===== config.mk =====
export PLATFORM = asap7
export DESIGN_NAME = seg_disp_sched
export DESIGN_NICKNAME = d
export VERILOG_FILES = /design/src/rtl/seg_disp_sched.sv
export SDC_FILE = /design/constraint.sdc
export NUM_CORES = 1
export LEC_CHECK = 0
export ABC_AREA = 1
export BUFFER_PORTS_ARGS = -buffer_cell BUFx4_ASAP7_75t_R
export CORE_MARGIN = 1
export CORE_UTILIZATION = 41
export CORNER = WC
export CTS_CLUSTER_SIZE = 25
export DETAILED_ROUTE_END_ITERATION = 7
export PLACE_DENSITY = 0.67
export SETUP_SLACK_MARGIN = 5.0
export SYNTH_ARGS = -nofsm -noshare
export SYNTH_HDL_FRONTEND = slang
export SYNTH_SLANG_ARGS = --single-unit

===== constraint.sdc =====
# times in ps, capacitances in fF
create_clock -name clk -period 597 [get_ports clk]
set_clock_uncertainty 20 [all_clocks]
set_input_delay 0 -clock clk [delete_from_list [all_inputs] [get_ports clk]]
set_output_delay 0 -clock clk [all_outputs]
set_load 0.5 [all_outputs]

===== src/rtl/seg_disp_sched.sv =====
// Refresh scheduler for an 8-digit serial seven-segment display chain.
// Arbitrates three requesters, builds a 64-bit active-low frame and shifts it out MSB first.
module seg_disp_sched #(
  parameter int unsigned DIV = 2,
  localparam int unsigned NREQ = 3
) (
  input  logic            clk,
  input  logic            rst_n,
  input  logic            start,
  input  logic [NREQ-1:0] req,
  input  logic [31:0]     hex0,
  input  logic [31:0]     hex1,
  input  logic [31:0]     hex2,
  input  logic [7:0]      dp,
  output logic [NREQ-1:0] grant,
  output logic            busy,
  output logic            done,
  output logic            seg_clk,
  output logic            seg_clrn,
  output logic            seg_sout,
  output logic            SEG_PEN
);

  localparam int unsigned FRAME_W = 64;
  localparam int unsigned BIT_W   = 6;
  localparam int unsigned DIV_W   = 8;
  localparam logic [DIV_W-1:0] DIV_LAST = DIV_W'(DIV - 1);
  localparam logic [BIT_W-1:0] BIT_LAST = BIT_W'(FRAME_W - 1);

  typedef enum logic [1:0] {IDLE, LOAD, SHIFT, LATCH} state_e;

  state_e               state_q, state_d;
  logic [NREQ-1:0]      grant_q, grant_d;
  logic [FRAME_W-1:0]   frame_q, frame_d;
  logic [BIT_W-1:0]     bit_q, bit_d;
  logic [DIV_W-1:0]     div_q, div_d;
  logic                 seg_clk_q, seg_clk_d;
  logic                 sout_q, sout_d;
  logic                 busy_q, busy_d;
  logic                 done_q, done_d;
  logic                 pen_q, pen_d;
  logic                 pending_q, pending_d;

  logic [NREQ-1:0]      arb_grant;
  logic [31:0]          arb_hex;
  logic [FRAME_W-1:0]   arb_frame;
  logic [BIT_W-1:0]     bit_nxt;

  // Active-low {g,f,e,d,c,b,a} glyph for one hex digit
  function automatic logic [6:0] glyph(input logic [3:0] h);
    logic [6:0] g;
    case (h)
      4'h0: g = 7'h40;
      4'h1: g = 7'h79;
      4'h2: g = 7'h24;
      4'h3: g = 7'h30;
      4'h4: g = 7'h19;
      4'h5: g = 7'h12;
      4'h6: g = 7'h02;
      4'h7: g = 7'h78;
      4'h8: g = 7'h00;
      4'h9: g = 7'h10;
      4'hA: g = 7'h08;
      4'hB: g = 7'h03;
      4'hC: g = 7'h46;
      4'hD: g = 7'h21;
      4'hE: g = 7'h06;
      default: g = 7'h0E;
    endcase
    return g;
  endfunction

  // Fixed-priority arbitration and frame build; a blank frame is all ones
  always_comb begin
    arb_grant = '0;
    arb_hex   = hex0;
    arb_frame = '1;
    if (req[0]) begin
      arb_grant = 3'b001;
      arb_hex   = hex0;
    end else if (req[1]) begin
      arb_grant = 3'b010;
      arb_hex   = hex1;
    end else if (req[2]) begin
      arb_grant = 3'b100;
      arb_hex   = hex2;
    end
    if (arb_grant != '0) begin
      for (int i = 0; i < 8; i++) begin
        arb_frame[8*i +: 8] = {~dp[i], glyph(arb_hex[4*i +: 4])};
      end
    end
  end

  assign bit_nxt = bit_q + BIT_W'(1);

  always_comb begin
    state_d   = state_q;
    grant_d   = grant_q;
    frame_d   = frame_q;
    bit_d     = bit_q;
    div_d     = div_q;
    seg_clk_d = 1'b0;
    sout_d    = sout_q;
    pen_d     = pen_q;
    pending_d = pending_q;

    if (start && (state_q != IDLE)) pending_d = 1'b1;

    unique case (state_q)
      IDLE: begin
        if (start || pending_q) state_d = LOAD;
      end
      LOAD: begin
        state_d = SHIFT;
        sout_d  = frame_q[FRAME_W-1];
        bit_d   = '0;
        div_d   = '0;
      end
      SHIFT: begin
        seg_clk_d = seg_clk_q;
        if (div_q == DIV_LAST) begin
          div_d     = '0;
          seg_clk_d = ~seg_clk_q;
          // Next bit is presented on the falling edge; bit index 63-n is ~n in 6 bits
          if (seg_clk_q) begin
            if (bit_q == BIT_LAST) begin
              state_d = LATCH;
            end else begin
              bit_d  = bit_nxt;
              sout_d = frame_q[~bit_nxt];
            end
          end
        end else begin
          div_d = div_q + DIV_W'(1);
        end
      end
      LATCH: begin
        state_d = IDLE;
      end
      default: begin
        state_d = IDLE;
      end
    endcase

    if ((state_q == IDLE) && (state_d == LOAD)) begin
      pending_d = 1'b0;
      grant_d   = arb_grant;
      frame_d   = arb_frame;
    end
    if (state_d == LATCH) pen_d = 1'b1;

    busy_d = (state_d == LOAD) || (state_d == SHIFT);
    done_d = (state_d == LATCH);
  end

  always_ff @(posedge clk or negedge rst_n) begin
    if (!rst_n) begin
      state_q   <= IDLE;
      grant_q   <= '0;
      frame_q   <= '0;
      bit_q     <= '0;
      div_q     <= '0;
      seg_clk_q <= 1'b0;
      sout_q    <= 1'b1;
      busy_q    <= 1'b0;
      done_q    <= 1'b0;
      pen_q     <= 1'b0;
      pending_q <= 1'b0;
    end else begin
      state_q   <= state_d;
      grant_q   <= grant_d;
      frame_q   <= frame_d;
      bit_q     <= bit_d;
      div_q     <= div_d;
      seg_clk_q <= seg_clk_d;
      sout_q    <= sout_d;
      busy_q    <= busy_d;
      done_q    <= done_d;
      pen_q     <= pen_d;
      pending_q <= pending_d;
    end
  end

  assign grant    = grant_q;
  assign busy     = busy_q;
  assign done     = done_q;
  assign seg_clk  = seg_clk_q;
  assign seg_sout = sout_q;
  assign SEG_PEN  = pen_q;
  // The clear line simply follows reset so it is high the instant reset releases
  assign seg_clrn = rst_n;

endmodule


==> results of run 1 <==
## where the power goes
| part | total, uW | switching, uW | leakage (uW) | internal, uW |
|---|---|---|---|---|
| Clock | 78.8 | 48.1 | 0.0253 | 30.7 |
| Sequential | 102 | 0.00000000000000276 | 0.234 | 102 |
| Combinational | 117 | 64.7 | 1.35 | 50.6 |
## layout make-up
cell class                      instances  area [um2]  share of cell area (%)
Multi-Input combinational cell        654        70.8                    49.7
Clock buffer                           11        1.20                   0.839
Tap cell                              122        3.56                    2.50
Timing Repair Buffer                  272        23.6                    16.6
Clock inverter                          4       0.335                   0.235
Inverter                              108        5.26                    3.70
Sequential cell                        89        33.7                    23.7
Tie cell                               89        3.89                    2.73
## worst max-delay path, delay by kind of cell, from the launching register on
family                 cells  cell delay, ps
DFF                        1             135
AOI/OAI and AO/OA          3              87
buffers and inverters      2             121
and+or+nand+nor            5             127
## kinds of logic (layout without fill, tap and decap cells)
| group | after synthesis | after routing | share of synthesized area (%) |
|---|---|---|---|
| XOR/XNOR | 3 | 3 | 0.422 |
| AO/OA/AOI/OAI | 260 | 260 | 26.3 |
| flip-flops | 89 | 89 | 29.6 |
| AND/OR/NAND/NOR | 391 | 391 | 35.3 |
| buffers and inverters | 145 | 395 | 8.25 |
| other | 1 | 89 | 0.0384 |
## path summary, 6_finish.rpt
path,start,endpoint,slack (ps),cells past startpoint
setup / recovery,bit_q[1]$_DFFE_PN0P_,seg_sout$_DFFE_PN1P_,82,10
hold / removal,rst_n,div_q[4]$_DFFE_PN0P_,0.5,5
setup reg to reg,bit_q[1]$_DFFE_PN0P_,seg_sout$_DFFE_PN1P_,82,10
hold reg to reg,SEG_PEN$_DFFE_PN0P_,SEG_PEN$_DFFE_PN0P_,61,1
max in group asynchronous,rst_n,seg_sout$_DFFE_PN1P_,483,5
min in group clk,hex2[2],frame_q[4]$_DFFE_PN0P_,1,6
## placed cells by master (no fill, tap or decap), drive strengths merged, types with 36 or more instances in the layout
| cell | instances |
|---|---|
| BUF | 283 |
| NAND2 | 170 |
| INV | 112 |
| NOR2 | 96 |
| DFFASRHQN | 89 |
| TIEHI | 89 |
| OAI21 | 77 |
| AOI21 | 59 |
| OA21 | 42 |
| AOI22 | 36 |
| AO21 | 36 |
## routing by layer
layer,track usage (%),share of wire [%],vias to the layer above
M1,-,-,3480
M2,22.0,40,4786
M3,17.7,48,435
M4,2.73,9.8,53
M5,1.79,2.1,0
M6,0,0,0
M7,0,0,-
## state kept, by name, summed over array words and instances (netlist names)
| register | count |
|---|---|
| seg_sout | 1 |
| pending_q | 1 |
| frame_q | 64 |
| bit_q | 6 |
| div_q | 8 |
| done | 1 |
| SEG_PEN | 1 |
| busy | 1 |
| grant | 3 |
| state_q | 2 |
| seg_clk | 1 |
## metrics by stage
stage,total power [uW],instance area (um2),utilization (%)
3_3_place_gp,210,131,47.9
6_report,298,142,52.0
4_1_cts,298,142,52.0
5_1_grt,309,142,52.0
2_1_floorplan,186,118,-
3_5_place_dp,210,131,47.9
==> impl_metrics.tcl, run 1 <==
set metrics [dict create \
    synth_area_per_cell_um2 0.128 \
    synth.area.top_cells "DFFASRHQNx1 30%, NAND2x1 12%, OAI21x1 7.9%" \
    synth_area_leader_cell "DFFASRHQNx1" \
    synth_cell_types 36 \
    critPathArrivalTime_ps 570 \
    cts_setup_buffers 0 \
    fin_nets 1333 \
    finalSetupViolations 0 \
    yosys_warnings 1 \
    stdcell_count 1349 \
    die-height_um 18.7 \
    antennaDiodeCount 0 \
    place_inst 1202 \
    dp_slack_ps 83.8 \
    h-tree-depth 3 \
    fmax_ghz 1.94 \
    drive_gt1_share_pct 36.8 \
    syn_inst 889 \
    insertion_delay_ps 97 \
    drt_iter0_markers 171 \
    grt_max_degree 62 \
    cpMaxStageDelayCell "DFFASRHQNx1" \
    filler_cell_count 1482 \
    fin_crit_ps 515 \
    route.m3.wl_mm 1.20 \
    required_ps 652 \
    fp.dieArea_um2 349 \
    synthFlopType "DFFASRHQNx1" \
    die_w_um 18.7 \
    grt_pass1_wl_mm 4.09 \
    ir_drop_v 0.00108 \
    cts-root-buf "BUFx4" \
    rows 61 \
    setup_slack_ps 81.7 \
    path_cells "NOR2x2 -> BUFx2 -> INVx1 -> OA22x2 -> NOR2x1 -> OAI21x1 -> NOR2x1 -> NOR2x1 -> OAI21x1 -> NAND2x1" \
    drv_slew 0 \
    status "finished, final reports clean" \
    dp_hpwl_mm 1.89 \
    cts_buffers 9 \
    async_reset_ff_share_pct 100 \
    min_path_type "in -> async" \
    rsz0062_at_grt "no" \
    ys_seq_elements 89 \
    clk_path_buf_depth 2 \
    max_stage_delay_ps 135 \
    ys_seq_area_share_pct 29.6 \
    tritoncts "done" \
    place.gp.congestion 0.581 \
    ctsHoldBuffers 131 \
    port-buffer-count 118 \
    synth_commonest_cells "160 x NAND2x1, 90 x NOR2x1, 89 x DFFASRHQNx1, 79 x INVx1, 77 x OAI21x1" \
    relSlewSlack_pct 37.0 \
    worst_slew_pin_slew_ps 201 \
    fin_crit_sh_pct 86.3 \
    worstPathMaxFanout 10 \
    drc 0 \
    leakage_uw 1.61 \
    path_class "reg -> reg" \
    num_vias 8754 \
    cts_sinks 89 \
    timing.hold.ws_ps 0.537 \
    initial_utilization_pct 41.6 \
    wl_m2_um 994 \
    hold_viol_final 0 \
    setup_tns_ps 0 \
    drv_cap 0 \
    grt_pass1_vias 8452 \
    cpMostUsedCell "NOR2x1" \
    start_kind "flop" \
    drt_pass1_iterations 4 \
    track_usage_pct 9.03 \
    worst_setup_path_end_kind "flop" \
    vias_per_cell 6.49 \
    drt-wirelength-per-cell_um 1.85 \
    io_pins 119 \
    m4_length_um 244 \
    synth.most_common_cell "NAND2x1" \
    clkTransAtPathRegs_ps 42 \
    area_delta_synth_final_pct 25.0 \
    grt_overflow 0 \
    postRouteAntennaNets 0 \
    coreArea_um2 274 \
    routed_wl_mm 2.49 \
    powerDensity_nw_per_um2 2090 \
    synth_top_area_share_pct 29.6 \
    syn-cell-area_um2 114 \
]
Note: power is estimated with default switching activity, not from simulation.
==> run 2, diff against run 1 <==
CORE_UTILIZATION = 25   (was 41)
PLACE_DENSITY = 0.48   (was 0.67)
REMOVE_ABC_BUFFERS = 1   (was not set)
==> impl_metrics.tcl, run 2 (synthesis gave the netlist of run 1 again) <==
set metrics [dict create \
    tritoncts "done" \
    reg2reg_slack_ps 81 \
    fmax_ghz 1.94 \
    drv_cap 0 \
    initial_utilization_pct 25.4 \
    min_path_type "in -> reg" \
    status "finished, final reports clean" \
    post-route-cell-area_um2 139 \
    r2r_end "seg_sout$_DFFE_PN1P_" \
    placed_cell_area_um2 133 \
    required_ps 627 \
    leakage_uw 1.56 \
    die-height_um 23.4 \
    fin_nets 1258 \
    power.share.sequential_pct 32.3 \
    cts_setup_buffers 0 \
    hold_end "frame_q[12]$_DFFE_PN0P_" \
    h-tree-depth 3 \
    drv_slew 0 \
    antennaDiodeCount 0 \
    p_int_uw 203 \
    route.m3.wl_mm 1.33 \
    mostFrequentLayoutCell "NAND2x1" \
    insertion_delay_ps 80 \
    num_vias 8432 \
    clkTransAtPathRegs_ps 28 \
    dp_hpwl_mm 2.11 \
    grt_overflow 0 \
    die_w_um 23.4 \
    track_usage_pct 6.12 \
    ctsHoldBuffers 54 \
    hp-start "hex2[6]" \
    mostFrequentLayoutCells "160 x NAND2x1, 118 x BUFx4, 90 x NOR2x1" \
    reg_top3 "frame_q: 64 flops, div_q: 8 flops, bit_q: 6 flops" \
    finalSetupViolations 0 \
    vias_per_cell 6.44 \
    worst_slew_pin_slew_ps 195 \
    powerDensity_nw_per_um2 2290 \
    reg2regPathDepth 10 \
    fin_crit_ps 516 \
    drt_pass1_iterations 3 \
    switching_share_pct 36.1 \
    drt-wirelength-per-cell_um 2.05 \
    hold_viol_final 0 \
    clk_path_buf_depth 2 \
    power.switching_uw 115 \
    routed_wl_mm 2.69 \
    rsz0062_at_grt "no" \
    grt_pass1_vias 8224 \
    cts-root-buf "BUFx8" \
    worstPathMaxFanout 8 \
    critPathArrivalTime_ps 547 \
    setup_slack_ps 80.7 \
    worstReg2RegStart "bit_q[1]$_DFFE_PN0P_" \
    port-buffer-count 118 \
    min_path_cells 5 \
    start_kind "flop" \
    fin_crit_sh_pct 86.5 \
    grt_pass1_wl_mm 4.25 \
    clkPwrFrac_pct 33.4 \
    fp.dieArea_um2 545 \
    grt_max_degree 54 \
    filler_cell_count 2236 \
    drive_gt1_share_pct 32.7 \
    io_pins 119 \
    ir_drop_v 0.00133 \
    area_delta_synth_final_pct 22.2 \
    path_class "reg -> reg" \
    coreArea_um2 448 \
    place.gp.congestion 0.572 \
    cts_sinks 89 \
    m4_length_um 143 \
    top_register "frame_q" \
    postRouteAntennaNets 0 \
    wl_m2_mm 1.13 \
    rows 78 \
    worst_setup_path_end_kind "flop" \
    drt_iter0_markers 200 \
    comb_power_share_pct 34.4 \
    relSlewSlack_pct 39.1 \
    drc 0 \
    dp_slack_ps 75.9 \
    largest_register_ff_count 64 \
    cts_buffers 9 \
]
-- run 2: cell count changes in the layout (fill, tap and decap cells not counted), moves of 2 or more --
cell | before | now
INVx3 | 8 | 6
BUFx2 | 148 | 70
BUFx8 | 1 | 11
BUFx4 | 127 | 118
BUFx6f | 2 | 6
BUFx5 | 2 | 0
-- run 2: layout make-up --
class	count	area, um2	share of cell area (%)
clock buffers	12	2.03	1.46
clock inverters	4	0.612	0.440
inverters	108	5.26	3.78
multi-input cells	654	70.8	50.8
flip-flops and latches	89	33.7	24.2
well taps	156	4.55	3.27
tie cells	89	3.89	2.79
repair buffers	197	18.4	13.2
-- run 2: worst max-delay path by stage --
stage	start	cells past startpoint	slack (ps)	endpoint
after floorplan	state_q[0]$_DFF_PN0_	8	-437	frame_q[0]$_DFFE_PN0P_
after global placement	req[0]	11	79	frame_q[14]$_DFFE_PN0P_
after detailed placement	req[0]	11	76	frame_q[14]$_DFFE_PN0P_
after CTS	bit_q[1]$_DFFE_PN0P_	10	82	seg_sout$_DFFE_PN1P_
after global routing	bit_q[1]$_DFFE_PN0P_	10	60	seg_sout$_DFFE_PN1P_
final	bit_q[1]$_DFFE_PN0P_	10	81	seg_sout$_DFFE_PN1P_
-- run 2: power by group through the flow --
stage               Combinational [uW]  Sequential [uW]  Clock, uW
CTS                                111              103        109
detailed placement                 106              106          0
global route                       116              103        113
finish                             110              103        107
global placement                   106              106          0
floorplan                         76.8              106          0
-- run 2: critical path, stage by stage, from the launching register on --
cell and delay [ps]:
DFFASRHQNx1 124, NOR2x2 59, XOR2x2 84, INVx1 48, NAND2x1 32, NOR2x1 22, OAI21x1 22, NOR2x1 19
NOR2x1 19, OAI21x1 17, NAND2x1 18
-- run 2: through the flow --
step                      TNS, ps  utilization, %  instances  power, uW  hold slack (ps)
after floorplan            -20273               -        940        183            -62.8
after global placement          0            29.6       1239        212             6.71
after detailed placement        0            29.6       1239        212             7.48
final                           0            31.1       1309        319             2.28
after CTS                       0            31.1       1309        323            0.633
after global routing            0            31.1       1309        333             4.36
-- run 2: per-layer routing --
| layer | GRT usage, % | share of wire [%] | vias up |
|---|---|---|---|
| M5 | 1.32 | 3.2 | 0 |
| M6 | 0 | 0 | 0 |
| M1 | - | - | 3331 |
| M7 | 0 | 0 | - |
| M3 | 12.2 | 50 | 310 |
| M4 | 1.52 | 5.3 | 96 |
| M2 | 14.8 | 42 | 4695 |
==> run 3, diff against run 2 <==
ABC_AREA = not set   (was 1)
==> impl_metrics.tcl, run 3 <==
set metrics [dict create \
    status "finished, final reports clean" \
    drv_slew 0 \
    tritoncts "done" \
    antennaDiodeCount 0 \
    ys_seq_area_share_pct 30.9 \
    worst_setup_path_end_kind "flop" \
    worstPathMaxFanout 27 \
    drv_cap 0 \
    path_cells "BUFx6f -> BUFx2 -> OR3x1 -> NAND2x1 -> OR3x1 -> OA211x2 -> OA211x2 -> OR3x1 -> OA21x2" \
    clkPwrFrac_pct 23.1 \
    reg2reg_slack_ps 49 \
    clkTransAtPathRegs_ps 46 \
    worst_slew_pin_slew_ps 196 \
    synthFlopType "DFFASRHQNx1" \
    grt_pass1_vias 8445 \
    syn_inst 841 \
    leakage_uw 1.49 \
    die_w_um 22.9 \
    synth.area.top_cells "DFFASRHQNx1 31%, OA21x2 8.3%, NAND2x1 5.7%" \
    yosys_warnings 1 \
    route.m3.wl_mm 1.36 \
    drt-wirelength-per-cell_um 2.12 \
    cts_setup_buffers 0 \
    ys_seq_elements 89 \
    cpMostUsedCell "OR3x1" \
    total_power_uw 358 \
    place.gp.congestion 0.549 \
    r2r_end "seg_sout$_DFFE_PN1P_" \
    vias_per_cell 6.95 \
    io_pins 119 \
    p_int_uw 232 \
    insertion_delay_ps 99 \
    min_path_type "in -> reg" \
    drt_iter0_markers 146 \
    hold_end "frame_q[52]$_DFFE_PN0P_" \
    rows 77 \
    wl_m2_mm 1.15 \
    path_class "reg -> reg" \
    power.share.sequential_pct 38.1 \
    synth_top_area_share_pct 30.9 \
    dp_hpwl_mm 2.02 \
    powerDensity_nw_per_um2 2630 \
    top_register "frame_q" \
    cts_buffers 9 \
    worstReg2RegStart "bit_q[0]$_DFFE_PN0P_" \
    drc 0 \
    critPathArrivalTime_ps 623 \
    fp.dieArea_um2 524 \
    ctsHoldBuffers 108 \
    finalSetupViolations 0 \
    mostFrequentLayoutCell "BUFx4" \
    mostFrequentLayoutCells "127 x BUFx4, 126 x BUFx2, 89 x DFFASRHQNx1, 89 x TIEHIx1, 89 x OA21x2" \
    reg2regPathDepth 9 \
    h-tree-depth 3 \
    ir_drop_v 0.000976 \
    port-buffer-count 118 \
    syn-cell-area_um2 109 \
    m4_length_um 144 \
    grt_pass1_wl_mm 4.33 \
    fmax_ghz 1.82 \
    filler_cell_count 2136 \
    drt_pass1_iterations 4 \
    coreArea_um2 433 \
    drive_gt1_share_pct 46.4 \
    placed_cell_area_um2 127 \
    num_vias 8953 \
    synth_area_per_cell_um2 0.130 \
    switching_share_pct 34.8 \
    relSlewSlack_pct 38.7 \
    synth_area_leader_cell "DFFASRHQNx1" \
    rsz0062_at_grt "no" \
    reg_top3 "frame_q: 64 flops, div_q: 8 flops, bit_q: 6 flops" \
    routed_wl_mm 2.73 \
    min_path_cells 5 \
    grt_overflow 0 \
    post-route-cell-area_um2 136 \
    max_stage_delay_ps 100 \
    fin_nets 1240 \
    cpMaxStageDelayCell "DFFASRHQNx1" \
    comb_power_share_pct 38.8 \
    async_reset_ff_share_pct 100 \
    track_usage_pct 6.27 \
    grt_max_degree 50 \
    initial_utilization_pct 25.2 \
    area_delta_synth_final_pct 25.1 \
    cts-root-buf "BUFx4" \
    die-height_um 22.9 \
    clk_path_buf_depth 2 \
    postRouteAntennaNets 0 \
    hp-start "hex0[27]" \
    cts_sinks 89 \
    synth_commonest_cells "89 x DFFASRHQNx1, 89 x OA21x2, 71 x NAND2x1, 60 x AO21x1, 56 x OR3x1" \
    required_ps 671 \
    start_kind "flop" \
    fin_crit_sh_pct 91.8 \
    hold_viol_final 0 \
    power.switching_uw 125 \
    largest_register_ff_count 64 \
    synth_cell_types 40 \
    fin_util_pct 31.5 \
    register_area_um2 33.7 \
    fin_crit_ps 548 \
    multi_input_area_um2 67.2 \
]
==> run 3: worst max path at each step <==
stage,from,endpoint,slack (ps)
2_1_floorplan,bit_q[0]$_DFFE_PN0P_,seg_sout$_DFFE_PN1P_,-120
3_3_place_gp,bit_q[0]$_DFFE_PN0P_,seg_sout$_DFFE_PN1P_,58
3_5_place_dp,bit_q[0]$_DFFE_PN0P_,seg_sout$_DFFE_PN1P_,52
4_1_cts,bit_q[0]$_DFFE_PN0P_,seg_sout$_DFFE_PN1P_,47
5_1_grt,bit_q[0]$_DFFE_PN0P_,seg_sout$_DFFE_PN1P_,26
6_report,bit_q[0]$_DFFE_PN0P_,seg_sout$_DFFE_PN1P_,49
==> run 3: routing by layer <==
metal  GRT usage, %  up-vias  part of all wire (%)
M7                0        -                     0
M6                0        0                     0
M3             12.8      319                    50
M5             1.38        0                   2.7
M4             1.47       83                   5.3
M1                -     3523                     -
M2             14.8     5028                    42
==> run 3: power by group through the flow <==
stage                     Combinational, uW  Sequential (uW)  Clock, uW
final                                   139              136       82.9
after global routing                    147              137       89.9
after CTS                               140              137       85.9
after detailed placement                127              139          0
after global placement                  127              140          0
after floorplan                        95.8              136          0
==> run 3: area by class of cell <==
type                    instances  area share (%)
clock buffers                  11           0.877
clock inverters                 5           0.342
inverters                      55            2.19
multi-input cells             632            49.3
flip-flops and latches         89            24.7
well taps                     154            3.29
tie cells                      89            2.85
repair buffers                254            16.4
==> run 3: cells by family after synthesis <==
group | Yosys count | share of synthesized area, %
AO/OA/AOI/OAI | 325 | 35.2
AND/OR/NAND/NOR | 287 | 23.7
buffers and inverters | 119 | 7.41
flip-flops | 89 | 30.9
XOR/XNOR | 12 | 1.77
adder cells (fa/ha/maj) | 8 | 0.963
other | 1 | 0.0401
==> run 3: through the flow <==
| step | hold slack, ps | instances | TNS (ps) | setup slack (ps) |
|---|---|---|---|---|
| 5_1_grt | 1.68 | 1289 | 0 | 26.2 |
| 2_1_floorplan | -62.8 | 865 | -3857 | -120 |
| 6_report | 6.26 | 1289 | 0 | 48.7 |
| 3_5_place_dp | 7.37 | 1163 | 0 | 51.7 |
| 4_1_cts | 0.256 | 1287 | 0 | 47.2 |
| 3_3_place_gp | 6.82 | 1163 | 0 | 57.9 |
==> run 3: worst max-delay path: cells and delay by family (launching register included) <==
family | cells | cell delay (ps)
buffers and inverters | 2 | 125
AOI/OAI and AO/OA | 3 | 142
DFF | 1 | 100
and+or+nand+nor | 4 | 159
